## src/rtl/uartb_rx_core.sv

```systemverilog
// UART 8N1 receiver core with a programmable baud divider and an optional
// burst mode that packs four received bytes into one 32-bit word.
//
// state | meaning
// IDLE  | line idle, waiting for a synchronized falling edge
// START | counting to mid start bit to reject glitches
// DATA  | sampling 8 data bits LSB-first at mid-bit
// STOP  | sampling the stop bit, byte completes when the count expires
module uartb_rx_core #(
  parameter int BAUDBITS = 9
) (
  input  logic        clk,
  input  logic        rst,
  input  logic [31:0] d,
  input  logic        wrbaud,
  input  logic        rxd,
  input  logic        rd,
  output logic [31:0] q,
  output logic        dv,
  output logic        fe,
  output logic        ove,
  output logic        busy,
  output logic [1:0]  nbyte
);

  typedef enum logic [1:0] {IDLE, START, DATA, STOP} state_t;

  localparam logic [BAUDBITS-1:0] CNT_ONE = 1;

  state_t              state, state_nx;
  logic [1:0]          sync;
  logic                rx_s, rx_d, fall;
  logic [BAUDBITS-1:0] divider, cnt;
  logic                mode;
  logic [2:0]          bit_idx;
  logic [7:0]          shreg;
  logic [23:0]         asm_word;
  logic                err_sticky;
  logic                cnt_zero, byte_done, word_done;

  assign rx_s      = sync[1];
  assign fall      = rx_d & ~rx_s;
  assign cnt_zero  = (cnt == '0);
  assign word_done = byte_done & (~mode | (nbyte == 2'd3));

  // Synchronizer and edge register reset high so an idle line never looks like a start edge
  always_ff @(posedge clk or posedge rst) begin
    if (rst) begin
      sync <= 2'b11;
      rx_d <= 1'b1;
    end else begin
      sync <= {sync[0], rxd};
      rx_d <= rx_s;
    end
  end

  always_ff @(posedge clk or posedge rst) begin
    if (rst) begin
      divider <= '0;
      mode    <= 1'b0;
    end else if (wrbaud) begin
      divider <= d[BAUDBITS-1:0];
      mode    <= d[31];
    end
  end

  always_ff @(posedge clk or posedge rst) begin
    if (rst) state <= IDLE;
    else     state <= state_nx;
  end

  always_comb begin
    state_nx = state;
    case (state)
      IDLE:  if (fall) state_nx = START;
      START: if (cnt_zero) state_nx = rx_s ? IDLE : DATA;
      DATA:  if (cnt_zero && bit_idx == 3'd7) state_nx = STOP;
      STOP:  if (cnt_zero) state_nx = IDLE;
      default: state_nx = IDLE;
    endcase
  end

  always_comb begin
    busy      = (state != IDLE);
    byte_done = (state == STOP) && cnt_zero;
  end

  always_ff @(posedge clk or posedge rst) begin
    if (rst) begin
      cnt     <= '0;
      bit_idx <= '0;
      shreg   <= '0;
    end else begin
      case (state)
        IDLE: if (fall) cnt <= divider >> 1;
        START:
          if (cnt_zero) begin
            cnt     <= divider;
            bit_idx <= '0;
          end else cnt <= cnt - CNT_ONE;
        DATA:
          if (cnt_zero) begin
            shreg   <= {rx_s, shreg[7:1]};
            cnt     <= divider;
            bit_idx <= bit_idx + 3'd1;
          end else cnt <= cnt - CNT_ONE;
        STOP: if (!cnt_zero) cnt <= cnt - CNT_ONE;
        default: cnt <= '0;
      endcase
    end
  end

  // Burst assembly; a divider/mode write restarts word packing
  always_ff @(posedge clk or posedge rst) begin
    if (rst) begin
      nbyte      <= '0;
      err_sticky <= 1'b0;
      asm_word   <= '0;
    end else if (wrbaud) begin
      nbyte      <= '0;
      err_sticky <= 1'b0;
      asm_word   <= '0;
    end else if (byte_done && mode) begin
      if (nbyte == 2'd3) begin
        nbyte      <= '0;
        err_sticky <= 1'b0;
      end else begin
        case (nbyte)
          2'd0:    asm_word[7:0]   <= shreg;
          2'd1:    asm_word[15:8]  <= shreg;
          default: asm_word[23:16] <= shreg;
        endcase
        err_sticky <= err_sticky | ~rx_s;
        nbyte      <= nbyte + 2'd1;
      end
    end
  end

  // Completion takes priority over a simultaneous read
  always_ff @(posedge clk or posedge rst) begin
    if (rst) begin
      q   <= '0;
      dv  <= 1'b0;
      fe  <= 1'b0;
      ove <= 1'b0;
    end else if (word_done) begin
      q   <= mode ? {shreg, asm_word} : {24'h0, shreg};
      dv  <= 1'b1;
      fe  <= mode ? (err_sticky | ~rx_s) : ~rx_s;
      ove <= dv & ~rd;
    end else if (rd) begin
      dv  <= 1'b0;
      fe  <= 1'b0;
      ove <= 1'b0;
    end
  end

endmodule

```

## config.mk

```make
export PLATFORM = asap7
export DESIGN_NAME = uartb_rx_core
export DESIGN_NICKNAME = d
export VERILOG_FILES = /design/src/rtl/uartb_rx_core.sv
export SDC_FILE = /design/constraint.sdc
export NUM_CORES = 1
export LEC_CHECK = 0
export ABC_CLOCK_PERIOD_IN_PS = 920
export BUFFER_PORTS_ARGS = -buffer_cell BUFx2_ASAP7_75t_R
export CAP_MARGIN = 20
export CORE_AREA = 2 2 13.1 13.3
export CORNER = WC
export CTS_CLUSTER_SIZE = 30
export DETAILED_ROUTE_END_ITERATION = 16
export DIE_AREA = 0 0 15.1 15.3
export GPL_TIMING_DRIVEN = 0
export HOLD_SLACK_MARGIN = 12.0
export PLACE_DENSITY_LB_ADDON = 0.3
export SLEW_MARGIN = 20
export SYNTH_ARGS = -nofsm -noshare
export SYNTH_HDL_FRONTEND = slang
export SYNTH_SLANG_ARGS = --single-unit
```

## constraint.sdc

```tcl
# times in ps, capacitances in fF
create_clock -name clk -period 920 [get_ports clk]
set_input_delay 46 -clock clk [delete_from_list [all_inputs] [get_ports clk]]
set_output_delay 46 -clock clk [all_outputs]
set_load 1 [all_outputs]
```

# After elaboration in Yosys (flattened, before gate mapping)
# Index checks and enable logic that the tools add are counted.
# Widths: inputs -> output; s select.
# word_totals
ff_bits	97
out_inout_bits	38
mem_bits_ro	0
latch_bits	0
inputBits	37
ram_bits	0
mem_count	0
# classes
n_div	0
shifts	0
n_mux	31
n_mul	0
magnitude_cmp	0
n_reduce_logical	21
eq_ne	14
add_sub_neg	3
bitwise_logic	8
# ops
op	count
$mux 24	3
$mux 32	1
$mux 9	3
$pmux 9 s3	1
$mux 8	3
$mux 2	8
$ne 2x2->1 const B	7
$reduce_and 3->1	4
$reduce_bool 2->1	6
$logic_not 9->1	1
$sub 9x1->9 const B	1
$mux 1	8
$pmux 2 s4	1
$eq 2x2->1 const B	3
$mux 3	2
$pmux 3 s2	1
$eq 2x1->1 const B	2
$logic_not 2->1	2
$reduce_and 2->1	2
$reduce_and 4->1	1
$reduce_or 2->1	2
$add 3x1->3 const B	1
$and 1x1->1	3
$eq 3x3->1 const B	1
other kinds (5)	10

# Longest topological paths before layout
# depth
word_depth	6
mapped_depth	9
mapped_depth_nobuf	6

# Least setup slack after synthesis
# OpenSTA, ideal clock, no wires.
# synth_path
kind	reg-to-reg
startpoint	register cnt[0]
endpoint	register q[10]
required_ps	879.8
path_slack_ps	440.2
path_buffers	4
path_stages_with_launch	10
arrival_time_ps	439.6
path_cell_list	DFFASRHQNx1 -> AND4x1 -> BUFx6f -> AND4x1 -> BUFx6f -> NAND2x2 -> OR3x1 -> BUFx6f -> BUFx12f -> OAI22x1
# synth_via
elab_chain_len	3
# synth_rtl
element	line_no	text
start: declaration	33	logic [BAUDBITS-1:0] divider, cnt;
start signal: assignment	95	IDLE: if (fall) cnt <= divider >> 1;
start signal: assignment	98	cnt <= divider;
start signal: assignment	100	end else cnt <= cnt - CNT_ONE;
$logic_not 9->1	43	assign cnt_zero = (cnt == '0);
$logic_and 1x1->1	85	byte_done = (state == STOP) && cnt_zero;
$and 1x1->1	44	assign word_done = byte_done & (~mode | (nbyte == 2'd3));
end signal: assignment	147	q <= mode ? {shreg, asm_word} : {24'h0, shreg};
end: declaration	18	output logic [31:0] q,
# Every way passes these cells.
# A chain may end at the register's enable or synchronous reset.

# Worst setup path in the final report
# layout_path
startpoint	register cnt[0]
endpoint	register q[12]
# The elaborated chain is that of the path after synthesis.

==> summary.txt <==
Run status
  – Status: completed

Synth
  – Largest cells by area after synthesis: DFFASRHQNx1, OAI22x1, NAND2x1
  – Mean Syn Cell Area: between 0.15 and 0.2 µm²
  – Flops & latches, synth: 97
  – Distinct cell type count after synthesis: 36
  – Seq/Total Area, Yosys: 0.5072
  – Mapped Area: 72.49 µm²
  – Mapped Cells: 480
  – Cell taking the most area after synthesis: DFFASRHQNx1
  – Yosys top cell area share: 0.5072
  – Ys Warns: 1

STA
  – Max-slew headroom: 0.5557
  – Setup TNS: 0 ps
  – Peak Freq: 1926 MHz
  – Final setup viols: 0
  – Clock skew: ~7.5 ps
  – Tightest Pin Transition: 142.2 ps
  – Slew Limit Fails: 0
  – Final Hold Vio Count: 0
  – Tmin final: between 500 and 600 ps
  – RSZ-0062 raised after global routing: no
  – Fin crit share: 0.5643

Layout
  – Fin cells: roughly 760
  – Most frequent cells in the layout: BUFx2, DFFASRHQNx1, TIEHIx1
  – Commonest non-fill, non-tap cell in the layout: BUFx2
  – Number of nets in the layout: between 700 and 800
  – Area delta synth->final: 21.00%
  – Share of cells above drive strength 1: 0.3560
  – Inserted Diodes: 0

Setup path
  – Critical Path End Type: register
  – CP cell instances: AND4x1 -> BUFx6f -> AND4x1 -> BUFx6f -> NAND2x2 -> OR3x1 -> BUFx6f -> BUFx12f -> OAI22x1
  – Crit-path max cell delay: approximately 130 ps
  – Worst path buffer plus inverter count: 4
  – CP most frequent cell: BUFx6f
  – Slowest CP cell: DFFASRHQNx1
  – CP Launch Type: register
  – Worst endpoint required time: 980 ps
  – Crit Path Max Fanout: 10
  – Critical Setup Path Class: reg -> reg
  – Critical Path AT: ~580 ps
  – Family with the most delay on the worst path: simple AND/OR/NAND/NOR gates

Floorplan
  – Die area: 231.0 µm²
  – Die Wd: 15.10 µm
  – Num rows: 41
  – Core ar.: around 120 µm²
  – Vert. Die Dim: 15.30 µm
  – Num ports: 75
  – Initial core utilization: 0.5945

Route
  – DR WL/cell: 1.789 µm
  – Initial DRC count: between 100 and 150
  – Routed via count: a little under 5,000
  – Routed wire length: 1358 µm
  – Drt pass-1 iters: 4
  – Antenna viol nets, final: 0
  – DRC Markers: 0
  – Via density: 6.430

Clock network
  – Root buffer cell: BUFx4
  – Clock tree sinks: 97
  – CTS buffer count: 9
  – CTS tree: built
  – Worst-path clk slew: 43 ps
  – Skew-Pair Late Insertion Delay: 95 ps
  – H-tree levels: 3
  – Clock buffer depth: 2
  – CTS resizes: 0

Power
  – Max VDD drop: 1.200 mV
  – Net Sw Power: 70.35 µW
  – Internal: 124.4 µW
  – Switching Share: 0.3592
  – P per Cell Area: approximately 2200 nW/µm²
  – Combinational power share: 0.312
  – Clk pwr share: 0.271
  – Leak: 1.034 µW
  – Seq pwr share: 0.417

Placement
  – DP HPWL: between 1000 and 1500 µm
  – Placed cell count: 713
  – Final GP Congestion: 0.5693
  – Port bufs: 52

Worst hold path
  – Min-Delay Path Class: in -> reg

Global routing
  – Largest net degree at the start of global routing: 28
  – Overflow after GRT: 0
  – GRT Util Overall: 0.07364
  – Vias in the first global route: around 4,700
  – Global-route wire length before repair: 2236 µm

Flow run
  – MaxCap Viol Count: 0
[worst reg2reg max path: stages, from the launching register on]
cell	delay [ps]
DFFASRHQNx1	128
AND4x1	65
BUFx6f	35
AND4x1	51
BUFx6f	36
NAND2x2	21
OR3x1	51
BUFx6f	38
BUFx12f	36
OAI22x1	25
[path summary, 6_finish.rpt]
check	startpoint	endpoint	slack (ps)	cells past startpoint
worst max-delay path	cnt[0]$_DFFE_PP0P_	q[12]$_DFFE_PP0P_	401	9
worst min-delay path	rxd	sync[0]$_DFF_PP1_	23	4
worst max register to register	cnt[0]$_DFFE_PP0P_	q[12]$_DFFE_PP0P_	401	9
max in group asynchronous	rst	q[6]$_DFFE_PP0P_	691	8
min in group asynchronous	rst	q[8]$_DFFE_PP0P_	41	5
worst min register to register	sync[0]$_DFF_PP1_	sync[1]$_DFF_PP1_	69	1
[registers in the layout (all words and copies together) (netlist names)]
| register | cells |
|---|---|
| rx_d | 1 |
| nbyte | 2 |
| fe | 1 |
| divider | 9 |
| q | 32 |
| ove | 1 |
| cnt | 9 |
| bit_idx | 3 |
| dv | 1 |
| mode | 1 |
| asm_word | 24 |
| shreg | 8 |
| sync | 2 |
| err_sticky | 1 |
| state | 2 |
[stage by stage]
step                      cell area (µm²)  worst slack (ps)  utilization  hold slack [ps]  total power, µW
after floorplan                     76.69             277.2            -            27.14            132.5
after global placement              82.87             108.3       0.6796            52.96            140.5
after detailed placement            83.88             412.0       0.6878            53.54            142.6
after CTS                           87.64             403.2       0.7187            14.43            195.6
after global routing                87.71             385.3       0.7193            18.30            202.8
final                               87.71             400.9       0.7193            22.79            195.8
[cells in the mapped netlist]
library cell and instances:
AND2x2 22, AND3x1 18, AND4x1 7, AND5x1 2, AND5x2 1, AO21x1 12
AO221x1 5, AO22x1 3, AOI21x1 14, AOI221x1 1, AOI22x1 1, BUFx12f 4
BUFx2 32, BUFx3 8, BUFx4f 1, BUFx6f 9, DFFASRHQNx1 97, INVx1 82
MAJx2 1, NAND2x1 47, NAND2x2 1, NOR2x1 4, NOR3x1 1, OA211x2 24
OA21x2 27, OA221x2 1, OA22x2 1, OAI21x1 9, OAI22x1 29, OR2x2 4
OR3x1 6, OR4x1 1, OR5x1 1, TIEHIx1 1, XNOR2x2 2, XOR2x2 1
[routing by layer]
| layer | GRT usage | routed length [µm] |
|---|---|---|
| M6 | 0 | 0 |
| M2 | 0.1545 | 463 |
| M7 | 0 | 0 |
| M3 | 0.1587 | 711 |
| M5 | 0.02319 | 47 |
| M4 | 0.02186 | 136 |
[area by class of cell]
type	count	area [µm²]
plain buffers	54	5.511
clock buffers	12	1.268
clock inverters	3	0.3062
fillers	621	34.23
inverters	82	3.630
multi-input cells	246	26.58
flip-flops and latches	97	36.77
well taps	82	2.391
tie cells	97	4.243
repair buffers	86	7.013
[cell families after synthesis]
group | share of synthesized area
buffers and inverters | 0.1255
AOI/OAI and AO/OA | 0.2120
and+or+nand+nor | 0.1462
DFF | 0.5072
xor gates and xnor gates | 0.006637
adders and majority gates | 0.001810
other | 0.0006034
[power groups by stage]
stage / logic [µW] / clock network (µW) / registers (µW)
after detailed placement: 59.0 / 0 / 83.6
after CTS: 60.8 / 53.2 / 81.6
final: 61.1 / 53.0 / 81.7
after global placement: 57.0 / 0 / 83.5
after floorplan: 49.8 / 0 / 82.7
after global routing: 64.0 / 56.6 / 82.2
[timing repair]
action                                 CTS  global route
setup buffers                            0             0
endpoints found under the hold margin   39             7
hold buffers                            30             1
No activity file was read; power rests on OpenSTA's default activity.
